==> src/rtl/fb_mem_responder.sv <==
// Purpose : word memory behind a CLEAR -> LOAD -> RUN sequencer, with one memory-mapped output port.
// Latency : CPU reads return one cycle after the address edge (read-first); loader and CPU writes land at the edge.
// Backpressure: the loader is only accepted in LOAD (o_ld_ready); CPU accesses are never stalled but only served in RUN.
//
// Ports:
//   clk, rst                  rising-edge clock, asynchronous active-low reset
//   i_we, i_addr,
//   i_ram_data_in             CPU write enable / word address / write data
//   o_ram_data_out            registered CPU read data (0 outside RUN)
//   i_ld_valid, o_ld_ready,
//   i_ld_addr, i_ld_data      loader word handshake
//   i_ld_done                 pulse that ends LOAD
//   o_run                     high while CPU accesses are served
//   o_io_data, o_io_strobe    last CPU write to IO_ADDR and its one-cycle pulse
//   o_wr_count                saturating count of CPU writes accepted in RUN
module fb_mem_responder #(
  parameter int ADDRESS_WIDTH = 6,
  parameter int DATA_WIDTH    = 10,
  parameter int DEPTH         = 64,
  parameter int IO_ADDR       = 63
) (
  input  logic                     clk,
  input  logic                     rst,
  input  logic                     i_we,
  input  logic [ADDRESS_WIDTH-1:0] i_addr,
  input  logic [DATA_WIDTH-1:0]    i_ram_data_in,
  output logic [DATA_WIDTH-1:0]    o_ram_data_out,
  input  logic                     i_ld_valid,
  output logic                     o_ld_ready,
  input  logic [ADDRESS_WIDTH-1:0] i_ld_addr,
  input  logic [DATA_WIDTH-1:0]    i_ld_data,
  input  logic                     i_ld_done,
  output logic                     o_run,
  output logic [DATA_WIDTH-1:0]    o_io_data,
  output logic                     o_io_strobe,
  output logic [15:0]              o_wr_count
);

  localparam logic [ADDRESS_WIDTH-1:0] LAST_ADDR = ADDRESS_WIDTH'(DEPTH - 1);
  localparam logic [ADDRESS_WIDTH-1:0] IO_ADDR_W = ADDRESS_WIDTH'(IO_ADDR);

  typedef enum logic [1:0] {
    CLEAR = 2'd0,
    LOAD  = 2'd1,
    RUN   = 2'd2
  } state_t;

  state_t                   state;
  logic [ADDRESS_WIDTH-1:0] clrAddr;
  logic [DATA_WIDTH-1:0]    mem [DEPTH];

  logic                     cpuInRange;
  logic                     ldInRange;
  logic                     memWe;
  logic [ADDRESS_WIDTH-1:0] memWaddr;
  logic [DATA_WIDTH-1:0]    memWdata;

  // Range checks only exist when the address space is larger than the array;
  // otherwise every address is backed by a word.
  generate
    if (DEPTH < (1 << ADDRESS_WIDTH)) begin : gPartial
      assign cpuInRange = (int'(i_addr) < DEPTH);
      assign ldInRange  = (int'(i_ld_addr) < DEPTH);
    end else begin : gFull
      assign cpuInRange = 1'b1;
      assign ldInRange  = 1'b1;
    end
  endgenerate

  // Single write port shared by the three phases; the phase decides who owns it.
  always_comb begin
    memWe    = 1'b0;
    memWaddr = clrAddr;
    memWdata = '0;
    case (state)
      CLEAR: memWe = 1'b1;
      LOAD: begin
        if (i_ld_valid && o_ld_ready && ldInRange) begin
          memWe    = 1'b1;
          memWaddr = i_ld_addr;
          memWdata = i_ld_data;
        end
      end
      RUN: begin
        if (i_we && cpuInRange) begin
          memWe    = 1'b1;
          memWaddr = i_addr;
          memWdata = i_ram_data_in;
        end
      end
      default: ;
    endcase
  end

  // Storage has no reset; the CLEAR phase is what zeroes it.
  always_ff @(posedge clk) begin
    if (memWe) begin
      mem[memWaddr] <= memWdata;
    end
  end

  always_ff @(posedge clk or negedge rst) begin
    if (!rst) begin
      state          <= CLEAR;
      clrAddr        <= '0;
      o_ram_data_out <= '0;
      o_ld_ready     <= 1'b0;
      o_run          <= 1'b0;
      o_io_data      <= '0;
      o_io_strobe    <= 1'b0;
      o_wr_count     <= '0;
    end else begin
      o_io_strobe <= 1'b0;
      case (state)
        CLEAR: begin
          clrAddr <= clrAddr + ADDRESS_WIDTH'(1);
          if (clrAddr == LAST_ADDR) begin
            state      <= LOAD;
            clrAddr    <= '0;
            o_ld_ready <= 1'b1;
          end
        end
        LOAD: begin
          // A transfer in the done cycle still lands because o_ld_ready is
          // still high for that edge.
          if (i_ld_done) begin
            state      <= RUN;
            o_ld_ready <= 1'b0;
            o_run      <= 1'b1;
          end
        end
        RUN: begin
          // Non-blocking read of mem gives read-first on a same-address write.
          o_ram_data_out <= cpuInRange ? mem[i_addr] : '0;
          if (i_we) begin
            if (o_wr_count != 16'hFFFF) begin
              o_wr_count <= o_wr_count + 16'd1;
            end
            if (i_addr == IO_ADDR_W) begin
              o_io_data   <= i_ram_data_in;
              o_io_strobe <= 1'b1;
            end
          end
        end
        default: state <= CLEAR;
      endcase
    end
  end

endmodule
==> config.mk <==
export PLATFORM = ihp-sg13g2
export DESIGN_NAME = fb_mem_responder
export DESIGN_NICKNAME = d
export VERILOG_FILES = /design/src/rtl/fb_mem_responder.sv
export SDC_FILE = /design/constraint.sdc
export NUM_CORES = 1
export LEC_CHECK = 0
export BUFFER_PORTS_ARGS = -buffer_cell sg13g2_buf_1
export CAP_MARGIN = 20
export CORE_MARGIN = 20
export CORE_UTILIZATION = 63
export CTS_BUF_LIST = sg13g2_buf_8
export CTS_CLUSTER_DIAMETER = 120
export DETAILED_ROUTE_END_ITERATION = 8
export PLACE_DENSITY = 0.95
export SLEW_MARGIN = 5
export SYNTH_ARGS = -nofsm -noshare
export SYNTH_HDL_FRONTEND = slang
export SYNTH_SLANG_ARGS = --single-unit
==> constraint.sdc <==
create_clock -name clk -period 2.1 [get_ports clk]
set_input_delay 0.315 -clock clk [delete_from_list [all_inputs] [get_ports clk]]
set_output_delay 0.315 -clock clk [all_outputs]
set_load 0.005 [all_outputs]
==> results list, run 1 <==
* First element of the critical path: o_ld_ready
- Share of post-route cells with drive strength above 1: 10.99%
- The floorplan step set the die height to 348.5 µm.
- The min-delay analysis places its worst path in the category primary input to flip-flop.
- Subtracting the final worst setup slack from the clock period gives 2.079 ns.
* Number of library cell types mapped by synthesis: 37
- Number of levels the H-tree was split into: 4
* Gate Count Post-Synth: 2,254
* Master cell of the clock root buffer: buf_8
- Via Count: 22,927
- Largest fanout of any net on the critical path: 8
* Fraction of Metal3 tracks used by global routing: 20.11%
* Clock insertion delay at the later pin of the skew report: 0.40 ns
- Most numerous cell types in the synthesized netlist: mux2_1, dfrbpq_1, mux4_1
- The placed instances occupy a cell area of 66,250 µm².
- Number of max-fanout violations in the final report: 1
- For this run, the total global-route usage over all layers was measured as 13.95%.
- For this run, global-route usage on Metal2 was measured as 34.83%.
- Number of sinks handled by clock tree synthesis: 687
- During I/O placement, the number of pins put on the boundary was 76.
* Cts bufs inserted: 103
- Number of DRC violations after detailed-routing iteration 0: 2,047
- For this design the static power due to leakage is 2059 nW.
- After detailed routing, the number of vias per cell comes to 7.020.
* Setup slack after placement: -0.1493 ns
* Tapcells: 0
* CTS clock-pin slew for the worst setup and hold paths: 0.03 ns
- Worst path setup slack after routing: 0.02073 ns
- For this run the aggregate overflow at the end of global routing stands at 0.
* Wire length after detailed routing: 135.6 mm
* Full die area: 121,500 µm²
* Register area share after synthesis: 56.13%
- Timing would allow up to 480.9 MHz.
* Standard-cell rows: 80
- Pins Over Slew Limit: 0
* Layout Cell Area excl Fill: 69,290 µm²
- For this run, the number of Yosys warnings is 1.
- Number of hold-repair buffers added at the cts stage: 0
- Maximum count of clock buffers along a single path: 3
- For this run, the detailed router's first-pass iteration total came to 5.
* Final hold viol count: 0
* Hold Worst Slack: 0.1305 ns
- The most used flip-flop cell after synthesis is dfrbpq_1.
- In the routed design, unresolved DRC markers number 0.
- For the worst setup path, the data arrival time is 2.34 ns.
- The wire-length estimate of the detail-placed layout is 91.87 mm.
- Worst-Margin Slew: 0.5523 ns
* Antenna Diode Count: 0
- Cell area after synthesis: 59,960 µm²
* Leading cell type by number of instances after synthesis: mux2_1
* Violated checks: max-fanout violations
- Via count of the first global-routing pass: 23,206
- Including well taps, the total number of placed cells is 3,129.
* Area of the core region: 93,190 µm²
- Routability-driven placement finished with a final weighted congestion of 0.5286.
* Non-filler instance count after layout: 3,266
- Result of the run: finished with violations
* Main area contributors after synthesis: dfrbpq_1, mux2_1, mux4_1, buf_8, buf_2
* Antenna violations before repair: 0
- Critical Path Sink Type: flip-flop
* Grt Metal4 use: 2.665%
* Avg Inst Size Synth: 26.60 µm²
- The share of synthesized area in the top cell type comes to 56.13%.
- Area growth, synth to finish: 15.55%
- Launching point of the worst reg2reg path: o_ld_ready
- Across all register-to-register paths, the minimum setup slack is 0.02 ns.
- CP required: 2.36 ns
- Largest net degree at the start of global routing: 17
- Overall power after layout: 25.83 mW
- In this run the tightest slew margin relative to its limit is 77.97%.
* Critical path endpoint: mem[48][3]
- Number of routed nets with antenna violations: 0
- The die is 348.5 µm wide.
* Biggest area consumer among synthesized cells: dfrbpq_1
* Clock tree from TritonCTS: built
* Average wire length per cell after detail routing: 41.52 µm
- Peak-usage layer in the global routing report: Metal2
* Max_cap viols: 0
- Setup violations remaining at the end of the flow were counted as 0.
- The count of buffers added on input and output ports is 75.
- Worst Reg2Reg Path Length in Cells: 11
- Of the available clock period, the critical path in the final layout requires 99.01%.
* Global-route wire length before repair: 194.3 mm
- The worst register-to-register path ends at mem[48][3].
- Worst Skew: 0.02463 ns
- In the final design database the tool counted 3,294 nets.
- Counting flops and latches in the post-synthesis netlist gives 687.
- Initial Util: 64.35%
- Power density over cell area: 372.7 nW/µm²
- The worst setup path is launched from a flip-flop.
- IR analysis of the VDD net gives a maximum drop of 5.012 mV.
* Kind of critical path: flip-flop to flip-flop
==> worst min path at each step <==
stage / startpoint / end / cells after the start
after floorplan: clrAddr[2] / clrAddr[2] / 1
after global placement: o_run / o_run / 1
after detailed placement: o_wr_count[6] / o_wr_count[6] / 1
after CTS: i_ram_data_in[1] / o_io_data[1] / 2
after global routing: i_ram_data_in[5] / o_io_data[5] / 2
final: i_ram_data_in[0] / o_io_data[0] / 2
==> critical path, cell delays in order, from the launching register on <==
cell and delay (ns):
dfrbpq_1 0.23, and2_1 0.20, buf_2 0.13, o21ai_1 0.07, a221oi_1 0.19, buf_2 0.16, buf_2 0.10, nand2b_2 0.10
buf_2 0.18, or3_1 0.16, buf_1 0.18, mux2_1 0.24
==> stage by stage <==
step / utilization (%) / TNS [ns]
3_5_place_dp: 71.09 / -8.141
4_1_cts: 74.09 / 0
3_3_place_gp: 71.09 / -1.058
5_1_grt: 74.35 / -0.9283
6_report: 74.35 / 0
2_1_floorplan: - / 0
==> layout make-up <==
type                       instances  area, µm²
inverter                          20      108.9
timing repair buffer             513       5198
tie                              640       4645
fill                            3123      23900
multi-input combinational       1292      23010
clock inverter                     1      5.443
sequential                       687      33660
clock buffer                     113       2665
==> power by group <==
| part | switching [mW] | internal, mW |
|---|---|---|
| clock network | 3.34 | 3.95 |
| registers | 0 | 17.7 |
| logic | 0.464 | 0.399 |
==> flip-flops by register name (all words and copies together) (netlist names) <==
register / count
state: 2
o_ram_data_out: 10
o_io_strobe: 1
mem: 640
o_ld_ready: 1
o_wr_count: 16
o_io_data: 10
clrAddr: 6
o_run: 1
==> metal layers <==
layer,routed length [µm],vias up
Metal5,269,-
Metal4,13620,38
Metal3,53910,1415
Metal2,67810,11191
Metal1,-,10283
==> cell families after synthesis <==
group,Yosys count,synth area share (%)
AND/OR/NAND/NOR,290,4.908
AO/OA/AOI/OAI,127,2.244
other,1,0.01210
buffers and inverters,274,5.525
XOR/XNOR,20,0.4841
flip-flops,687,56.13
multiplexers,855,30.70
==> layout by cell type (no fill, tap or decap), types with 7 or more instances in the layout <==
cell      count
nor2b_1      17
a221oi_1     26
nor2_1       25
buf_2        82
nor2_2       10
nor3_2       36
buf_8       171
nand2b_1     28
mux4_1      145
a22oi_1      15
o21ai_1      41
tiehi       640
mux2_1      710
dfrbpq_1    686
and3_1       11
a21oi_1      38
nand2_1      56
nand3b_1      7
nand3_1      32
a21o_1        7
or3_1        15
buf_4        47
buf_1       325
and2_1       17
inv_1        21
xnor2_1      14
nand4_1      11
==> what timing repair did <==
action / 4_1_cts / 5_1_grt
gates resized for setup: 12 / 22
pin swaps: 6 / 10
endpoints found under the setup margin: 182 / 561
setup buffers: 8 / 15
No activity file was read; power rests on OpenSTA's default activity.
==> inputs of run 2 (changes only) <==
--- a/config.mk
+++ b/config.mk
@@ -8,11 +8,11 @@
 export BUFFER_PORTS_ARGS = -buffer_cell sg13g2_buf_1
 export CAP_MARGIN = 20
 export CORE_MARGIN = 20
-export CORE_UTILIZATION = 63
+export CORE_UTILIZATION = 30
 export CTS_BUF_LIST = sg13g2_buf_8
 export CTS_CLUSTER_DIAMETER = 120
 export DETAILED_ROUTE_END_ITERATION = 8
-export PLACE_DENSITY = 0.95
+export PLACE_DENSITY = 0.56
 export SLEW_MARGIN = 5
 export SYNTH_ARGS = -nofsm -noshare
 export SYNTH_HDL_FRONTEND = slang
==> run 2 against run 1 <==
Compared with the run above: the run still ends with max-fanout violations unresolved; routed wire length fell by 10%; clock power hardly changed; flip-flop and latch count did not move; maximum frequency up 2.8%; worst hold slack worse by 0.013 ns; critical path type unchanged; largest power group unchanged; highest routed layer unchanged.
==> results list, run 2 (synthesis gave the netlist of run 1 again) <==
* Result of the run: finished with violations
- Violated checks: max-fanout violations
- The shortest clock period the worst path allows after layout is 2.023 ns (-0.05653 ns).
- Switching share of total power: 14.64% (-0.084 points)
* Cell occurring most often along the worst timing path: buf_2
* Max_cap viols: 0 (unchanged)
* Maximum count of clock buffers along a single path: 3 (unchanged)
- The clock share of power came to 28.3% (about the same).
* Wire length after detailed routing: 121.4 mm (-10%)
* Metal2 wire length: 60.76 mm (-10%)
* Number of hold-repair buffers added at the cts stage: 0 (unchanged)
- The maximum cell stage delay along the critical path is 0.30 ns (+0.06 ns).
- Leaving out fill and tap cells, the most frequent cell in the layout is mux2_1.
- Antenna Diode Count: 0 (unchanged)
- Overall overflow remaining after global route: 0 (unchanged)
* Number of max-fanout violations in the final report: 1 (unchanged)
- Setup violations, final: 0 (unchanged)
- The total leakage power was 8396 nW (+310%).
- The estimated wirelength of the detail-placed design was 91.97 mm (+0.11%).
- Residual DRC count: 0 (unchanged)
- Share of power burned in combinational logic: 3.3% (about the same)
- The wire length of the first global-routing pass is 174.4 mm (-10%).
- Total placed cells including tap cells: 3,152 (+0.74%)
- CP required: 2.38 ns (+0.02 ns)
- Routability congestion estimate: 0.4794 (-9.3%)
- In this run the worst setup path terminates at mem[35][3].
- Sequential group share of total power: 68.4% (about the same)
- Largest net degree at the start of global routing: 17 (unchanged)
- Die Y: 487.1 µm (+40%)
* Cts bufs inserted: 103 (unchanged)
- The number of DRC markers after the initial detailed-route iteration is 826 (-60%).
- The post-route core utilization is 35.40% (-39 points).
- Final-layout fill cell count: 12,085 (+290%)
- The cell depth of the worst flop-to-flop path came to 9 (-2).
* Cell family contributing the most delay on the critical path: simple AND/OR/NAND/NOR gates
- The core outline area is 197,600 µm² (+110%).
- Number of routed nets with antenna violations: 0 (unchanged)
* Via count of the first global-routing pass: 21,422 (-7.7%)
- The clock latency of the later-clocked register in the worst-skew pair was 0.41 ns (about the same).
- Cell with the largest stage delay on the worst path: a221oi_1
* Area growth, synth to finish: 16.68%
- The vias per cell was 5.945 (-15%).
- Non-filler instance count after layout: 3,274 (+0.24%)
- The worst register-to-register path begins at o_ld_ready.
- STA classifies the critical path startpoint as a flip-flop.
- Hold Worst Slack: 0.1177 ns (-0.01283 ns)
* Largest reg by FF count: mem
- The register-to-register setup slack was 0.08 ns (+0.06 ns).
- Metal3 WL: 59.25 mm (+9.9%)
- The measured slew at the worst slew-check pin came to 0.5658 ns (+0.01357 ns).
- The clock-pin slew on the worst setup and hold paths was 0.03 ns (about the same).
- The summed negative setup slack over all endpoints came to 0 ns (unchanged).
- Initial Util: 30.34% (-34 points)
- The most critical setup path has its startpoint at o_ld_ready.
- Worst Skew: 0.01545 ns (-0.009179 ns)
- The number of cells on the critical path is 9 (-2).
- Number of levels the H-tree was split into: 4 (unchanged)
- Horizontal die dimension: 487.1 µm (+40%)
* Worst min path class: primary input to flip-flop
- Power density over cell area: 369.2 nW/µm² (-0.95%)
* Antenna violations before repair: 2 (+2)
* Clock tree from TritonCTS: built
- Full die area: 237,200 µm² (+95%)
- The count of buffers inserted at the top-level ports is 75 (unchanged).
- The layout cell share with drive strength beyond 1 came to 12.77% (+1.8 points).
- The row count was 117 (+46%).
- The area taken by flip-flops and latches is 33,660 µm² (about the same).
* Unrepaired setup endpoints after global routing: no
* Master cell of the clock root buffer: buf_8
* Number of buffer and inverter instances along the worst setup path: 3 (-2)
- First-pass detailed-route iteration total: 4 (-1)
* Period utilisation layout: 96.32% (-2.7 points)
- Capture instance of the worst register-to-register path: mem[35][3]
- The critical path goes through and2_1, and2_1, a221oi_1, buf_2, nand2_2, buf_2, nor3_2, buf_2, mux2_1.
- The highest achievable clock rate came to 494.4 MHz (+2.8%).
- Flip-flop count of the largest register after layout: 640 (unchanged)
* Registers with the most flip-flops: mem: 640 flops, o_wr_count: 16 flops
- In the layout the commonest cells are mux2_1, dfrbpq_1, tiehi.
- The peak supply drop was 10.74 mV (+110%).
- The area of the multi-input gates is 23,000 µm² (about the same).
- The number of placed I/O pins was 76 (unchanged).
* Routed length on Metal4: 1.323 mm (-90%)
* Via Count: 19,465 (-15%)
- Internal power: 22.04 mW (about the same)
- The overall global routing resource usage was 6.568% (-7.4 points).
- Average wire length per cell after detail routing: 37.07 µm (-11%)
- The inserted tap cell count was 0 (unchanged).
- Final hold viol count: 0 (unchanged)
* Net switching power: 3.781 mW (-0.56%)
- Kind of critical path: flip-flop to flip-flop
- The signal arrival time at the worst endpoint was 2.30 ns (-0.04 ns).
- The largest driver fanout on the critical path is 8 (unchanged).
- Critical Path Sink Type: flip-flop
- Max-Slew Margin vs Limit: 77.43% (-0.54 points)
* Pins Over Slew Limit: 0 (unchanged)
- The final-stage net count is 3,302 (+0.24%).
- The TritonCTS sink count is 687 (unchanged).
- Overall power after layout: 25.83 mW (about the same)
## run 2: changes by cell type in the layout (fill, tap and decap cells not counted), sizes merged
cell	change
buf	+8
## run 2: metal layers
layer,global-route usage (%),up-vias,share of wire (%)
Metal5,0,-,0.044
Metal1,-,10289,-
Metal3,11.71,209,49
Metal4,0.01572,8,1.1
Metal2,14.79,8959,50
## run 2: worst register-to-register path, stage delays in order, from the launching register on
cell      delay, ns
dfrbpq_1       0.22
and2_1         0.17
and2_1         0.17
a221oi_1       0.30
buf_2          0.20
nand2_2        0.14
buf_2          0.19
nor3_2         0.15
buf_2          0.18
mux2_1         0.18
## run 2: layout make-up
type,count,area share (%)
clock buffers,113,3.810
clock inverters,1,0.007780
inverters,20,0.1556
multi-input cells,1292,32.87
flip-flops and latches,687,48.10
tie cells,640,6.639
repair buffers,521,8.415
## run 2: worst min-delay path by stage
stage	startpoint	end	slack, ns	depth (start not counted)
floorplan	clrAddr[2]	clrAddr[2]	0.27	1
global placement	o_wr_count[5]	o_wr_count[5]	0.28	1
detailed placement	o_run	o_run	0.28	1
CTS	i_ram_data_in[8]	o_io_data[8]	0.05	2
global route	i_ram_data_in[4]	o_io_data[4]	0.05	2
finish	i_ram_data_in[8]	o_io_data[8]	0.12	2
## run 2: power by group through the flow
stage                     Combinational, mW  Clock (mW)  Sequential, mW
after floorplan                       0.595           0            17.9
after global placement                0.835           0            17.9
after detailed placement              0.834           0            17.9
after CTS                             0.834        7.42            17.7
after global routing                  0.907        7.90            17.6
final                                 0.843        7.32            17.7
## run 2: stage by stage
stage                     worst slack, ns  area, µm²
final                             0.07726      69960
after global routing             0.007575      69960
after floorplan                    0.4715      64600
after CTS                         0.02831      69880
after global placement            -0.3883      67190
after detailed placement          -0.3332      67190
## run 2: timing repair
| action | CTS | global route |
|---|---|---|
| pin swaps | 1 | 3 |
| resized for setup | 0 | 3 |
| setup endpoints to repair | 53 | 147 |
| setup buffers | 1 | 7 |
==> inputs of run 3 (changes only) <==
--- a/config.mk
+++ b/config.mk
@@ -5,6 +5,7 @@
 export SDC_FILE = /design/constraint.sdc
 export NUM_CORES = 1
 export LEC_CHECK = 0
+export ABC_AREA = 1
 export BUFFER_PORTS_ARGS = -buffer_cell sg13g2_buf_1
 export CAP_MARGIN = 20
 export CORE_MARGIN = 20
==> run 3 against run 2 <==
Compared with the run above: the run still ends with max-fanout violations unresolved; synthesized cell count up 71%; flip-flop and latch count did not move; worst hold slack better by 0.00050 ns; clock power up 1%; routed wire length is 17% higher; synthesized area grew 1.6%; sequential power is essentially flat; count of clock-buffer cells in the layout did not move; die area increased by 1.5%; final area grew 2.7%; critical path type unchanged; critical path depth rose by 1; sequential share of layout area fell by 1.2 points.
==> results list, run 3 <==
- Data arrival time of the worst path: 2.18 ns (-0.12 ns)
* Worst min path class: primary input to flip-flop
- Main area contributors after synthesis: dfrbpq_1, o21ai_1, nand2_1, nand3_1, nand2b_1
* Result of the run: finished with violations
- The count of state elements after synthesis is 687 (unchanged).
- Overall power after layout: 26.10 mW (+1.0%)
* Mux share of post-synthesis cell area: 0.3574% (-30 points)
- Leaving out fill and tap cells, the most frequent cell in the layout is o21ai_1.
- The largest driver fanout on the critical path came to 8 (unchanged).
- TritonCTS built the clock tree.
* Xor/xnor cell area share of the yosys netlist: 0.3336% (-0.15 points)
- Number of DRC violations after detailed-routing iteration 0: 1,417 (+72%)
- Area growth, synth to finish: 17.89%
* Sequential group share of total power: 67.7% (-0.7 points)
- Overall overflow remaining after global route: 0 (unchanged)
* Basic-gate share of the synthesized area counting and, or, nand and nor cells: 21.39% (+16 points)
- Period utilisation layout: 90.50% (-5.8 points)
- Drt via density: 5.760 (-3.1%)
- Avg Inst Size Synth: 15.76 µm² (-41%)
- The number of setup violations in the final report came to 0 (unchanged).
- Share of the synthesized area in compound gates (AO/OA/AOI/OAI): 15.39% (+13 points)
- The effective utilization at floorplan came to 30.33% (about the same).
- The per-cell routed wire length came to 28.62 µm (-23%).
* Largest net degree at the start of global routing: 17 (unchanged)
- Maximum count of clock buffers along a single path: 3 (unchanged)
- Via Count: 28,575 (+47%)
- Setup repair after global routing left no endpoint under its margin.
- Capture instance of the worst register-to-register path: mem[50][0]
* Top cell type's share of synthesized area: 55.25% (-0.88 points)
- The clock latency of the later-clocked register in the worst-skew pair came to 0.41 ns (about the same).
* Number of max-fanout violations in the final report: 1 (unchanged)
- Net switching power: 4.164 mW (+10%)
- The number of flip-flops in the largest register is 640 (unchanged).
* Switching share of total power: 15.96% (+1.3 points)
- The worst setup path is launched from a flip-flop.
* Wire length after detailed routing: 142.0 mm (+17%)
- The critical path in this run is classified as flip-flop to flip-flop.
* Cell area after synthesis: 60,920 µm² (+1.6%)
- The required time of the critical path was 2.38 ns (about the same).
- Antenna violations before repair: 0 (-2)
- The clock share of power is 28.4% (about the same).
* Biggest area consumer among synthesized cells: dfrbpq_1
* Worst Reg2Reg Path Length in Cells: 10 (+1)
* Global-route wire length before repair: 209.8 mm (+20%)
* Full die area: 240,700 µm² (+1.5%)
- Total Nets Final: 4,989 (+51%)
* Leak: 8343 nW (-0.63%)
- Horizontal die dimension: 490.6 µm (+0.73%)
- The worst setup skew after layout came to 0.01054 ns (-0.004912 ns).
* Final hold viol count: 0 (unchanged)
- The number of global-route vias before repair came to 28,746 (+34%).
- Share of post-route cells with drive strength above 1: 9.373% (-3.4 points)
* Critical Path Sink Type: flip-flop
- The residual DRC count was 0 (unchanged).
- Worst-Margin Slew: 0.5971 ns (+0.03128 ns)
- The worst hold slack is 0.1182 ns (+0.0005040 ns).
- Ports placed on the boundary: 76 (unchanged)
- The shortest clock period the worst path allows after layout is 1.901 ns (-0.1222 ns).
- VDD IR max: 8.295 mV (-23%)
* Critical path endpoint: mem[50][0]
* Register area share after synthesis: 55.25% (-0.88 points)
- IO buf count: 75 (unchanged)
* Antenna Diode Count: 0 (unchanged)
- The highest achievable clock rate came to 526.2 MHz (+6.4%).
- The max-slew headroom at the worst pin is 76.19% (-1.2 points).
* Cts bufs inserted: 103 (unchanged)
* Routability congestion estimate: 0.5151 (+7.4%)
- Internal power: 21.92 mW (-0.54%)
* R2R setup slack: 0.20 ns (+0.12 ns)
* Most numerous cell types in the synthesized netlist: nand2_1, o21ai_1, dfrbpq_1
- First-pass detailed-route iteration total: 5 (+1)
* Pins Over Slew Limit: 0 (unchanged)
- In the synthesized netlist the dominant register cell turns out to be dfrbpq_1.
- Number of levels the H-tree was split into: 4 (unchanged)
- Number of library cell types mapped by synthesis: 26 (-30%)
- Power density over cell area: 363.3 nW/µm² (-1.6%)
- The row count is 118 (+0.85%).
- Tapcells: 0 (unchanged)
* Master cell of the clock root buffer: buf_8
- Launching point of the worst reg2reg path: state[1]
- Registers with the most flip-flops: mem: 640 flops, o_wr_count: 16 flops
* Area of the core region: 200,800 µm² (+1.6%)
- Ranked by flip-flop count, first place goes to mem.
- Violated checks: max-fanout violations
- Yosys warnings: 1 (unchanged)
- Commonest cells after routing, fill and taps aside: o21ai_1, nand2_1, dfrbpq_1
* Gate Count Post-Synth: 3,865 (+71%)
- By area, the combinational part of the netlist is dominated by simple AND/OR/NAND/NOR gates.
* Max_cap viols: 0 (unchanged)
- Die Y: 490.6 µm (+0.73%)
- The TritonCTS sink count was 687 (unchanged).
- The number of antenna-violating nets in the routed design is 0 (unchanged).
* First element of the critical path: state[1]
- By instance count, the leading cell after synthesis is nand2_1.
* Share of power burned in combinational logic: 3.9% (+0.6 points)
- Total routing usage reported by global routing: 7.504% (+0.94 points)
- The estimated wirelength of the detail-placed design is 108.1 mm (+18%).
* CTS clock-pin slew for the worst setup and hold paths: 0.03 ns (about the same)
-- run 3: changes by cell type after synthesis, moves of 116 or more --
cell and change:
mux4_1 -145, nand2b_1 +217, inv_1 +147, mux2_1 -698
o21ai_1 +780, nand2_1 +772, nand3_1 +324, buf_1 +116
-- run 3: metrics by stage --
stage               setup TNS (ns)  instance area (µm²)  util, %  std cells  setup slack [ns]
floorplan                        0                65560        -       4504            0.5027
CTS                              0                71730    35.72       4957          0.007106
detailed placement         -0.5492                69040    34.38       4842          -0.09509
finish                           0                71820    35.76       4961            0.1995
global route                     0                71820    35.76       4961           0.01253
global placement           -0.7501                69030    34.37       4840           -0.1112
-- run 3: worst min-delay path by stage --
stage,from,endpoint,slack [ns],cells past startpoint
after detailed placement,clrAddr[4],clrAddr[4],0.28,1
after global routing,i_ram_data_in[6],o_io_data[6],0.03,2
final,i_ram_data_in[6],o_io_data[6],0.12,2
after floorplan,clrAddr[4],clrAddr[4],0.26,1
after global placement,clrAddr[4],clrAddr[4],0.27,1
after CTS,i_ram_data_in[2],o_io_data[2],0.04,2
-- run 3: routing by layer --
layer   vias up  GRT usage, %  wire length [µm]
Metal4       13       0.05482              3765
Metal1    14899             -                 -
Metal3      516         12.85             66590
Metal5        -             0                69
Metal2    13147         17.51             71550
-- run 3: cell type report --
type | count | area [µm²]
inverters | 167 | 910.8
fillers | 12969 | 129000
tie cells | 640 | 4645
clock inverters | 1 | 5.443
flip-flops and latches | 687 | 33660
clock buffers | 113 | 2665
multi-input cells | 2639 | 22870
repair buffers | 714 | 7069
-- run 3: kinds of logic (layout without fill, tap and decap cells) --
| logic type | Yosys count | after routing |
|---|---|---|
| other | 1 | 640 |
| XOR/XNOR | 14 | 14 |
| flip-flops | 687 | 687 |
| buffers and inverters | 538 | 995 |
| AO/OA/AOI/OAI | 1017 | 1017 |
| multiplexers | 12 | 12 |
| AND/OR/NAND/NOR | 1596 | 1596 |
-- run 3: what timing repair did --
| item | CTS | global route |
|---|---|---|
| setup buffers | 0 | 4 |
| endpoints found under the setup margin | 0 | 563 |
| endpoints found under the hold margin | 1 | 0 |
| gates resized for setup | 0 | 14 |
| hold buffers | 1 | 0 |
-- run 3: power by group through the flow --
stage / clock (mW) / combinational [mW] / sequential, mW
finish: 7.41 / 1.01 / 17.7
global route: 7.94 / 1.13 / 17.7
CTS: 7.48 / 0.997 / 17.7
detailed placement: 0 / 0.993 / 17.9
global placement: 0 / 0.991 / 17.9
floorplan: 0 / 0.555 / 17.9
-- run 3: worst max-delay path, stage by stage, from the launching register on --
cell and delay, ns:
dfrbpq_1 0.18, inv_1 0.05, nor2_1 0.07, nand2_2 0.06, inv_2 0.07, buf_1 0.15, buf_2 0.15, a22oi_1 0.48
buf_4 0.29, buf_1 0.18, o21ai_1 0.10
